`src/rtl/rs_issue_ctrl_if.sv`:
```
// rs_issue_ctrl_if: issue-stage valid/ready handshake and payload between the RS controller and FU select.
interface rs_issue_ctrl_if #(
    parameter int PRF_IDX_W = 6,
    parameter int ROB_IDX_W = 5,
    parameter int BR_MASK_W = 4,
    parameter int FU_SEL_W  = 3
);
    logic                 iss_vld_o;
    logic                 iss_rdy_i;
    logic [PRF_IDX_W-1:0] iss_opa_tag_o;
    logic [PRF_IDX_W-1:0] iss_opb_tag_o;
    logic [PRF_IDX_W-1:0] iss_dest_tag_o;
    logic [FU_SEL_W-1:0]  iss_fu_sel_o;
    logic [31:0]          iss_IR_o;
    logic [ROB_IDX_W-1:0] iss_rob_idx_o;
    logic [BR_MASK_W-1:0] iss_br_mask_o;
    modport master (
        output iss_vld_o, iss_opa_tag_o, iss_opb_tag_o, iss_dest_tag_o,
               iss_fu_sel_o, iss_IR_o, iss_rob_idx_o, iss_br_mask_o,
        input  iss_rdy_i
    );
    modport slave (
        input  iss_vld_o, iss_opa_tag_o, iss_opb_tag_o, iss_dest_tag_o,
               iss_fu_sel_o, iss_IR_o, iss_rob_idx_o, iss_br_mask_o,
        output iss_rdy_i
    );
endinterface

```
`src/rtl/rs_issue_ctrl.sv`:
```
// rs_issue_ctrl: reservation-station dispatch allocation, round-robin issue select and registered issue stage
// with branch squash and br-mask correction.
module rs_issue_ctrl #(
    parameter int NUM_ENT   = 8,
    parameter int PRF_IDX_W = 6,
    parameter int ROB_IDX_W = 5,
    parameter int BR_MASK_W = 4,
    parameter int FU_SEL_W  = 3
) (
    input  logic                           clk,
    input  logic                           rst,
    input  logic                           disp_vld_i,
    output logic                           disp_stall_o,
    input  logic [NUM_ENT-1:0]             ent_avail_i,
    input  logic [NUM_ENT-1:0]             ent_rdy_i,
    output logic [NUM_ENT-1:0]             ent_load_o,
    output logic [NUM_ENT-1:0]             ent_iss_en_o,
    input  logic [NUM_ENT*PRF_IDX_W-1:0]   ent_opa_tag_i,
    input  logic [NUM_ENT*PRF_IDX_W-1:0]   ent_opb_tag_i,
    input  logic [NUM_ENT*PRF_IDX_W-1:0]   ent_dest_tag_i,
    input  logic [NUM_ENT*FU_SEL_W-1:0]    ent_fu_sel_i,
    input  logic [NUM_ENT*32-1:0]          ent_IR_i,
    input  logic [NUM_ENT*ROB_IDX_W-1:0]   ent_rob_idx_i,
    input  logic [NUM_ENT*BR_MASK_W-1:0]   ent_br_mask_i,
    input  logic                           br_pred_correct_i,
    input  logic                           br_recovery_i,
    input  logic [BR_MASK_W-1:0]           br_tag_fix_i,
    rs_issue_ctrl_if.master                iss
);
    localparam int PTR_W = $clog2(NUM_ENT);
    localparam logic [FU_SEL_W-1:0] FU_SEL_NONE = '0;

    logic [NUM_ENT-1:0]   cand;
    logic [PTR_W-1:0]     grant_idx;
    logic                 grant_vld, iss_kill, accept, issue;
    logic [BR_MASK_W-1:0] br_mask_fix;

    logic                 iss_vld_q, iss_vld_d;
    logic [PTR_W-1:0]     rr_ptr_q, rr_ptr_d;
    logic [PRF_IDX_W-1:0] opa_q, opa_d, opb_q, opb_d, dest_q, dest_d;
    logic [FU_SEL_W-1:0]  fu_sel_q, fu_sel_d;
    logic [31:0]          ir_q, ir_d;
    logic [ROB_IDX_W-1:0] rob_q, rob_d;
    logic [BR_MASK_W-1:0] br_mask_q, br_mask_d;

    assign disp_stall_o = ~|ent_avail_i;
    assign ent_load_o   = (disp_vld_i & ~rst) ? ent_avail_i & (~ent_avail_i + NUM_ENT'(1)) : '0;

    // An entry depending on a mispredicted branch is dropped from selection this cycle.
    always_comb begin
        for (int i = 0; i < NUM_ENT; i++)
            cand[i] = ent_rdy_i[i] & ~ent_avail_i[i]
                    & ~(br_recovery_i & |(br_tag_fix_i & ent_br_mask_i[i*BR_MASK_W +: BR_MASK_W]));
    end

    // Scan downward so the candidate closest to rr_ptr wins.
    always_comb begin
        grant_idx = '0;
        grant_vld = 1'b0;
        for (int k = NUM_ENT - 1; k >= 0; k--) begin
            if (cand[rr_ptr_q + PTR_W'(k)]) begin
                grant_idx = rr_ptr_q + PTR_W'(k);
                grant_vld = 1'b1;
            end
        end
    end

    assign iss_kill     = br_recovery_i & |(br_tag_fix_i & br_mask_q) & iss_vld_q;
    assign accept       = ~iss_vld_q | iss.iss_rdy_i | iss_kill;
    assign issue        = accept & grant_vld & ~rst;
    assign ent_iss_en_o = issue ? NUM_ENT'(1) << grant_idx : '0;
    assign br_mask_fix  = br_mask_q & ~(br_pred_correct_i ? br_tag_fix_i : '0);

    always_comb begin
        rr_ptr_d  = issue ? grant_idx + PTR_W'(1) : rr_ptr_q;
        iss_vld_d = issue | (iss_vld_q & ~iss_kill & ~iss.iss_rdy_i);
        br_mask_d = issue ? ent_br_mask_i[grant_idx*BR_MASK_W +: BR_MASK_W] : br_mask_fix;
        opa_d     = issue ? ent_opa_tag_i[grant_idx*PRF_IDX_W +: PRF_IDX_W] : opa_q;
        opb_d     = issue ? ent_opb_tag_i[grant_idx*PRF_IDX_W +: PRF_IDX_W] : opb_q;
        dest_d    = issue ? ent_dest_tag_i[grant_idx*PRF_IDX_W +: PRF_IDX_W] : dest_q;
        fu_sel_d  = issue ? ent_fu_sel_i[grant_idx*FU_SEL_W +: FU_SEL_W] : fu_sel_q;
        ir_d      = issue ? ent_IR_i[grant_idx*32 +: 32] : ir_q;
        rob_d     = issue ? ent_rob_idx_i[grant_idx*ROB_IDX_W +: ROB_IDX_W] : rob_q;
    end

    always_ff @(posedge clk) begin
        if (rst) begin
            iss_vld_q <= 1'b0;
            rr_ptr_q  <= '0;
            br_mask_q <= '0;
            opa_q     <= '0;
            opb_q     <= '0;
            dest_q    <= '0;
            fu_sel_q  <= FU_SEL_NONE;
            ir_q      <= '0;
            rob_q     <= '0;
        end else begin
            iss_vld_q <= iss_vld_d;
            rr_ptr_q  <= rr_ptr_d;
            br_mask_q <= br_mask_d;
            opa_q     <= opa_d;
            opb_q     <= opb_d;
            dest_q    <= dest_d;
            fu_sel_q  <= fu_sel_d;
            ir_q      <= ir_d;
            rob_q     <= rob_d;
        end
    end

    assign iss.iss_vld_o      = iss_vld_q;
    assign iss.iss_opa_tag_o  = opa_q;
    assign iss.iss_opb_tag_o  = opb_q;
    assign iss.iss_dest_tag_o = dest_q;
    assign iss.iss_fu_sel_o   = fu_sel_q;
    assign iss.iss_IR_o       = ir_q;
    assign iss.iss_rob_idx_o  = rob_q;
    assign iss.iss_br_mask_o  = br_mask_fix;
endmodule
```
`src/flat_wrapper.sv`:
```
// flat-port wrapper written by rule: the top's interface ports become plain ports
module rs_issue_ctrl_flat 
#(
    parameter int NUM_ENT   = 8,
    parameter int PRF_IDX_W = 6,
    parameter int ROB_IDX_W = 5,
    parameter int BR_MASK_W = 4,
    parameter int FU_SEL_W  = 3
)
  (clk, rst, disp_vld_i, disp_stall_o, ent_avail_i, ent_rdy_i, ent_load_o, ent_iss_en_o, ent_opa_tag_i, ent_opb_tag_i, ent_dest_tag_i, ent_fu_sel_i, ent_IR_i, ent_rob_idx_i, ent_br_mask_i, br_pred_correct_i, br_recovery_i, br_tag_fix_i, iss_iss_vld_o, iss_iss_opa_tag_o, iss_iss_opb_tag_o, iss_iss_dest_tag_o, iss_iss_fu_sel_o, iss_iss_IR_o, iss_iss_rob_idx_o, iss_iss_br_mask_o, iss_iss_rdy_i);
  rs_issue_ctrl_if #(.PRF_IDX_W(PRF_IDX_W), .ROB_IDX_W(ROB_IDX_W), .BR_MASK_W(BR_MASK_W), .FU_SEL_W(FU_SEL_W)) iss_i ();
  input  logic clk;
  input  logic rst;
  input  logic disp_vld_i;
  output logic disp_stall_o;
  input  logic [NUM_ENT-1:0] ent_avail_i;
  input  logic [NUM_ENT-1:0] ent_rdy_i;
  output logic [NUM_ENT-1:0] ent_load_o;
  output logic [NUM_ENT-1:0] ent_iss_en_o;
  input  logic [NUM_ENT*PRF_IDX_W-1:0] ent_opa_tag_i;
  input  logic [NUM_ENT*PRF_IDX_W-1:0] ent_opb_tag_i;
  input  logic [NUM_ENT*PRF_IDX_W-1:0] ent_dest_tag_i;
  input  logic [NUM_ENT*FU_SEL_W-1:0] ent_fu_sel_i;
  input  logic [NUM_ENT*32-1:0] ent_IR_i;
  input  logic [NUM_ENT*ROB_IDX_W-1:0] ent_rob_idx_i;
  input  logic [NUM_ENT*BR_MASK_W-1:0] ent_br_mask_i;
  input  logic br_pred_correct_i;
  input  logic br_recovery_i;
  input  logic [BR_MASK_W-1:0] br_tag_fix_i;
  output wire logic [$bits(iss_i.iss_vld_o)-1:0] iss_iss_vld_o;
  output wire logic [$bits(iss_i.iss_opa_tag_o)-1:0] iss_iss_opa_tag_o;
  output wire logic [$bits(iss_i.iss_opb_tag_o)-1:0] iss_iss_opb_tag_o;
  output wire logic [$bits(iss_i.iss_dest_tag_o)-1:0] iss_iss_dest_tag_o;
  output wire logic [$bits(iss_i.iss_fu_sel_o)-1:0] iss_iss_fu_sel_o;
  output wire logic [$bits(iss_i.iss_IR_o)-1:0] iss_iss_IR_o;
  output wire logic [$bits(iss_i.iss_rob_idx_o)-1:0] iss_iss_rob_idx_o;
  output wire logic [$bits(iss_i.iss_br_mask_o)-1:0] iss_iss_br_mask_o;
  input wire logic [$bits(iss_i.iss_rdy_i)-1:0] iss_iss_rdy_i;
  assign iss_iss_vld_o = iss_i.iss_vld_o;
  assign iss_iss_opa_tag_o = iss_i.iss_opa_tag_o;
  assign iss_iss_opb_tag_o = iss_i.iss_opb_tag_o;
  assign iss_iss_dest_tag_o = iss_i.iss_dest_tag_o;
  assign iss_iss_fu_sel_o = iss_i.iss_fu_sel_o;
  assign iss_iss_IR_o = iss_i.iss_IR_o;
  assign iss_iss_rob_idx_o = iss_i.iss_rob_idx_o;
  assign iss_iss_br_mask_o = iss_i.iss_br_mask_o;
  assign iss_i.iss_rdy_i = iss_iss_rdy_i;
  rs_issue_ctrl #(.NUM_ENT(NUM_ENT), .PRF_IDX_W(PRF_IDX_W), .ROB_IDX_W(ROB_IDX_W), .BR_MASK_W(BR_MASK_W), .FU_SEL_W(FU_SEL_W)) u_core (.clk(clk), .rst(rst), .disp_vld_i(disp_vld_i), .disp_stall_o(disp_stall_o), .ent_avail_i(ent_avail_i), .ent_rdy_i(ent_rdy_i), .ent_load_o(ent_load_o), .ent_iss_en_o(ent_iss_en_o), .ent_opa_tag_i(ent_opa_tag_i), .ent_opb_tag_i(ent_opb_tag_i), .ent_dest_tag_i(ent_dest_tag_i), .ent_fu_sel_i(ent_fu_sel_i), .ent_IR_i(ent_IR_i), .ent_rob_idx_i(ent_rob_idx_i), .ent_br_mask_i(ent_br_mask_i), .br_pred_correct_i(br_pred_correct_i), .br_recovery_i(br_recovery_i), .br_tag_fix_i(br_tag_fix_i), .iss(iss_i));
endmodule
```
`config.mk`:
```
export PLATFORM = ihp-sg13g2
export DESIGN_NAME = rs_issue_ctrl_flat
export DESIGN_NICKNAME = d
export VERILOG_FILES = /design/src/rtl/rs_issue_ctrl_if.sv /design/src/rtl/rs_issue_ctrl.sv /design/src/flat_wrapper.sv
export SDC_FILE = /design/constraint.sdc
export NUM_CORES = 1
export LEC_CHECK = 0
export ABC_AREA = 1
export BUFFER_PORTS_ARGS = -buffer_cell sg13g2_buf_2
export CAP_MARGIN = 20
export CELL_PAD_IN_SITES_DETAIL_PLACEMENT = 1
export CELL_PAD_IN_SITES_GLOBAL_PLACEMENT = 2
export CORE_ASPECT_RATIO = 1.75
export CORE_MARGIN = 20
export CORE_UTILIZATION = 26
export CTS_CLUSTER_SIZE = 6
export DETAILED_ROUTE_END_ITERATION = 12
export PLACE_DENSITY = 0.87
export SLEW_MARGIN = 10
export SYNTH_ARGS = -nofsm -noshare
export SYNTH_HDL_FRONTEND = slang
export SYNTH_SLANG_ARGS = --single-unit
export TNS_END_PERCENT = 1
```
`constraint.sdc`:
```
create_clock -name clk -period 3.25 [get_ports clk]
set_input_delay 0.325 -clock clk [delete_from_list [all_inputs] [get_ports clk]]
set_output_delay 0.325 -clock clk [all_outputs]
set_load 0.1 [all_outputs]
```
==> out/metrics.csv, run 1 <==
metric;value;unit
status;complete, but fails checks;
violations;max-fanout violations;
worstHoldStart;u_core.iss.iss_opa_tag_o[0]$_SDFFE_PP0P_;
utilization;38.3;%
endpoint_kind;register;
post-route-period-util;92.2;%
worst_slew_pin_slew;339;ps
path_class;in -> reg;
cts-buffers-inserted;17;
rows;83;
detail-route-antenna-nets;0;
worstPathArrival;3090;ps
critical-path-slowest-cell;a21oi_2;
finalNetCount;2620;
drv_fanout;1;
grt_use_total;13.6;%
critical_path_peak_fanout;8;
route.detailed.drc;0;
start_kind;input pin;
antenna_found_initial;0;
post_drt_wl_per_cell;40.2;µm
htree_num_levels;4;
initialDrtViolationCount;821;
worstSetupStartpoint;br_tag_fix_i[3];
rsz0062_at_grt;false;
dp_hpwl;75.8;mm
max_slew_margin;86.5;%
synthMostInstantiatedCell;nand2_1;
crit-reg2reg-launch;u_core.rr_ptr_q[1]$_SDFFE_PP0P_;
finalNonFillerCells;2110;
cp_num_buf_inv;8;
grt_pass1_vias;12783;
synth_top_area_share;21.2;%
layout-drive-gt1-share;35.4;%
synth.avg_cell_area;11.2;µm²
finalClockSkew;10.3;ps
syn_to_final_growth;43.8;%
ys.flop_type;dfrbpq_1;
start_util;26.6;%
drt_wl_total;84.9;mm
place_inst;2076;
die_h;360;µm
core;0.0572;mm²
syn_area;0.0152;mm²
yosys.area.top_type;dfrbpq_1;
cts_hold_buf;0;
synthTopCellsByCount;nand2_1, nand3_1, a21oi_1;
clock-sinks;66;
diodes;0;
maxCapViolations;0;
port_buffers;601;
clockBufferDepth;2;
crit_top_cell;buf_1;
synthTopCellsByArea;dfrbpq_1, nand2_1, nand3_1;
grt_pass1_wl;114;mm
drtPass1Iterations;5;
required;3350;ps
cts_tree;done;
synth-seq-cells;66;
drv_slew;0;
insertion_delay;230;ps
fmax;0.334;GHz
overflow;0;
setup_tns;0;ps
ioPinCount;602;
root_buffer;buf_16;
die_x;223;µm
place.gp.congestion;0.710;
synthCells;1356;
nWellTaps;0;
max_stage_delay;260;ps
vias;12401;
layout_min_cycle_time;3000;ps
yosys_warnings;1;
grt_max_degree;17;
vias_per_cell;5.88;
hold_class;reg -> reg;
die-area;0.0803;mm²
finalHoldViolCount;0;
cp_top_family;buffers and inverters;
setup_viol;0;
clk_pin_slew;20;ps
crit_chain;buf_2 -> buf_1 -> nand2_1 -> nand2_1 -> o21ai_1 -> nand3_1 -> nand3_1 -> nand2_1 -> nor2_2 -> a21oi_1 -> inv_1 -> nand2_1 -> buf_1 -> buf_1 -> a21oi_2 -> buf_4 -> buf_1 -> buf_1 -> a21oi_1 -> nand3_1 -> nor2b_1;
yosysSeqAreaShare;21.2;%
ys_types;31;
-- flip-flops by register name, indices dropped and copies added, names as in the netlist --
name                       cells
u_core.iss.iss_dest_tag_o      6
u_core.rr_ptr_q                3
u_core.iss.iss_opb_tag_o       6
u_core.iss.iss_rob_idx_o       5
u_core.iss.iss_IR_o           32
u_core.iss.iss_opa_tag_o       6
u_core.iss.iss_fu_sel_o        3
u_core.iss.iss_vld_o           1
u_core.br_mask_q               4
-- cell families after synthesis --
group	Yosys count	synth area share (%)
flops	66	21.2
other cells	1	0.0477
compound gates	227	14.9
simple gates	896	50.0
buf+inv	163	13.6
xor+xnor	3	0.286
-- stage by stage --
stage               worst slack [ps]  hold slack (ps)  instance area, µm²
floorplan                        700              387               15700
global placement                 128              287               21000
detailed placement              40.5              293               21000
CTS                              176              265               21900
global route                     116              263               21900
finish                           254              294               21900
-- worst paths after layout --
path | endpoint | cells past startpoint | slack (ps)
max | u_core.iss.iss_opa_tag_o[3]$_SDFFE_PP0P_ | 21 | 250
min | u_core.iss.iss_opa_tag_o[0]$_SDFFE_PP0P_ | 2 | 290
max reg2reg | u_core.iss.iss_opa_tag_o[3]$_SDFFE_PP0P_ | 17 | 350
min reg2reg | u_core.iss.iss_opa_tag_o[0]$_SDFFE_PP0P_ | 2 | 290
-- layout by cell type, fill, tap and decap left out, types with 14 or more instances in the layout --
| cell type | synthesis | final |
|---|---|---|
| a21oi_1 | 149 | 149 |
| buf_1 | 25 | 137 |
| nor2_2 | 17 | 17 |
| nand2_2 | 42 | 43 |
| buf_16 | 7 | 25 |
| inv_1 | 44 | 58 |
| nand2b_1 | 16 | 16 |
| a22oi_1 | 39 | 39 |
| nand4_1 | 74 | 74 |
| tiehi | 1 | 66 |
| buf_2 | 29 | 616 |
| nor2_1 | 61 | 61 |
| nand3_1 | 178 | 178 |
| dfrbpq_1 | 66 | 66 |
| o21ai_1 | 14 | 14 |
| nor2b_1 | 118 | 117 |
| a21oi_2 | 22 | 22 |
| nand2_1 | 373 | 372 |
-- worst min-delay path: cells and delay by family (launching register included) --
kind,cells,cell delay (ps)
DFF,1,170
and+or+nand+nor,2,80
-- final cells by class --
cell class | count | area, µm²
clock buffer | 17 | 771
sequential | 66 | 3230
fill | 4647 | 35300
tie | 66 | 479
inverter | 52 | 305
timing repair buffer | 769 | 7100
multi-input combinational | 1126 | 9930
clock inverter | 14 | 76.2
-- layer usage --
layer | part of all wire, % | GRT usage [%] | vias to the layer above | wire length (µm)
Metal1 | - | - | 6041 | -
Metal2 | 46 | 30.5 | 5911 | 38700
Metal3 | 49 | 23.5 | 433 | 41700
Metal4 | 5.2 | 0.891 | 16 | 4390
Metal5 | 0.19 | 0.0220 | - | 158
-- repair_timing --
item | CTS | global route
pin swaps | 1 | 0
gates resized for setup | 0 | 2
setup buffers | 3 | 0
endpoints found under the setup margin | 1 | 2
Power of run 1 is not shown: default switching activity piles up to over one toggle a cycle in this logic, so the estimate is an artifact.
==> inputs of run 2 (changes only) <==
==> constraint.sdc (replaced) <==
create_clock -name clk -period 3.25 [get_ports clk]
set_input_delay 0.325 -clock clk [delete_from_list [all_inputs] [get_ports clk]]
set_output_delay 0.325 -clock clk [all_outputs]
set_load 0.005 [all_outputs]
==> out/metrics.csv, run 2 (same netlist as run 1, synthesis figures left out) <==
metric;value;unit
finalNonFillerCells;2119;
top_usage_layer;Metal2;
hold-path-cell-count;2;
detail-route-antenna-nets;0;
place_inst;2088;
cp_num_buf_inv;6;
cts_tree;done;
crit_chain;buf_2 -> buf_1 -> nand2_1 -> nand2_1 -> o21ai_1 -> nand3_1 -> nand3_1 -> nand3_1 -> nand2_2 -> nor2_2 -> nand2_1 -> nand2_2 -> nand2_1 -> nand3_1 -> nand2_2 -> buf_1 -> nand3_1 -> buf_1 -> buf_1 -> nor2_1 -> buf_2;
port_buffers;601;
cp.depth;21;
setup_viol;0;
worstHoldStart;rst;
endpoint_kind;output port;
max_slew_margin;84.3;%
cts-buffers-inserted;17;
vias_per_cell;5.87;
overflow;0;
grt_use_total;13.4;%
root_buffer;buf_16;
post-route-period-util;91.0;%
drv_slew;0;
cp_top_family;simple AND/OR/NAND/NOR gates;
start_kind;input pin;
die-area;0.0803;mm²
rows;83;
cts_setup_buffers;0;
rr_worst_depth;20;
grt_util_metal4;0.705;%
grt_pass1_vias;12647;
worst_slew_pin_slew;394;ps
layout_min_cycle_time;2960;ps
grt_pass1_wl;113;mm
status;complete, but fails checks;
die_h;360;µm
core;0.0572;mm²
start_util;26.6;%
nWellTaps;0;
route.detailed.drc;0;
whs;273;ps
path_class;in -> out;
maxCapViolations;0;
setup_tns;0;ps
drtPass1Iterations;5;
initialDrtViolationCount;932;
final_common_cell;buf_2;
critical_path_peak_fanout;8;
worstSetupStartpoint;br_tag_fix_i[3];
antenna_found_initial;1;
layout_common_cells;buf_2, nand2_1, nand3_1, a21oi_1, buf_1;
required;2920;ps
fillers;4702;
hold_class;in -> reg;
htree_num_levels;4;
diodes;0;
clockBufferDepth;2;
max_stage_delay;200;ps
layout-drive-gt1-share;35.2;%
finalNetCount;2629;
crit_top_cell;nand3_1;
die_x;223;µm
clock-sinks;66;
finalClockSkew;4.29;ps
use_metal3;23.3;%
utilization;37.9;%
post_drt_wl_per_cell;39.6;µm
place.gp.congestion;0.710;
metal2_usage;30.4;%
clk_pin_slew;30;ps
insertion_delay;220;ps
fmax;0.338;GHz
syn_to_final_growth;42.6;%
largest_register_ffs;32;
violations;max-fanout violations;
dp_hpwl;74.7;mm
ioPinCount;602;
worstPathArrival;2630;ps
drt_wl_total;83.9;mm
crit-reg2reg-launch;u_core.rr_ptr_q[0]$_SDFFE_PP0P_;
critical-path-slowest-cell;buf_1;
grt_max_degree;17;
rsz0062_at_grt;false;
drv_fanout;1;
vias;12433;
r2r_slack;470;ps
finalHoldViolCount;0;
run 2: cell types whose count changed in the layout (fill, tap and decap cells not counted), sizes merged:
cell,delta
buf,+9
run 2: metal layers:
layer,vias to the layer above,part of all wire (%),routed length [µm]
Metal5,-,0.14,115
Metal2,5963,46,38600
Metal4,8,4.5,3760
Metal1,6044,-,-
Metal3,418,49,41500
run 2: stage by stage:
stage	worst slack [ps]	area (µm²)
finish	291	21700
global route	41.8	21700
CTS	196	21700
detailed placement	45.6	20900
global placement	334	20900
floorplan	1240	15700
run 2: area by class of cell:
class	count	area (µm²)	share of cell area [%]
inverters	52	305	1.40
clock buffers	17	771	3.55
multi-input cells	1126	9930	45.7
tie cells	66	479	2.21
clock inverters	14	76.2	0.351
repair buffers	778	6920	31.9
flip-flops and latches	66	3230	14.9
run 2: worst paths after layout:
kind,to
worst max-delay path,ent_iss_en_o[1]
worst min-delay path,u_core.br_mask_q[3]$_SDFF_PP0_
worst max register to register,u_core.iss.iss_opb_tag_o[2]$_SDFFE_PP0P_
worst min register to register,u_core.iss.iss_opa_tag_o[4]$_SDFFE_PP0P_
run 2: repair_timing:
action | 4_1_cts | 5_1_grt
hold endpoints to repair | 0 | 0
hold buffers | 0 | 0
setup endpoints to repair | 0 | 13
gates resized for setup | 0 | 4
Power of run 2 is left out for the same reason.
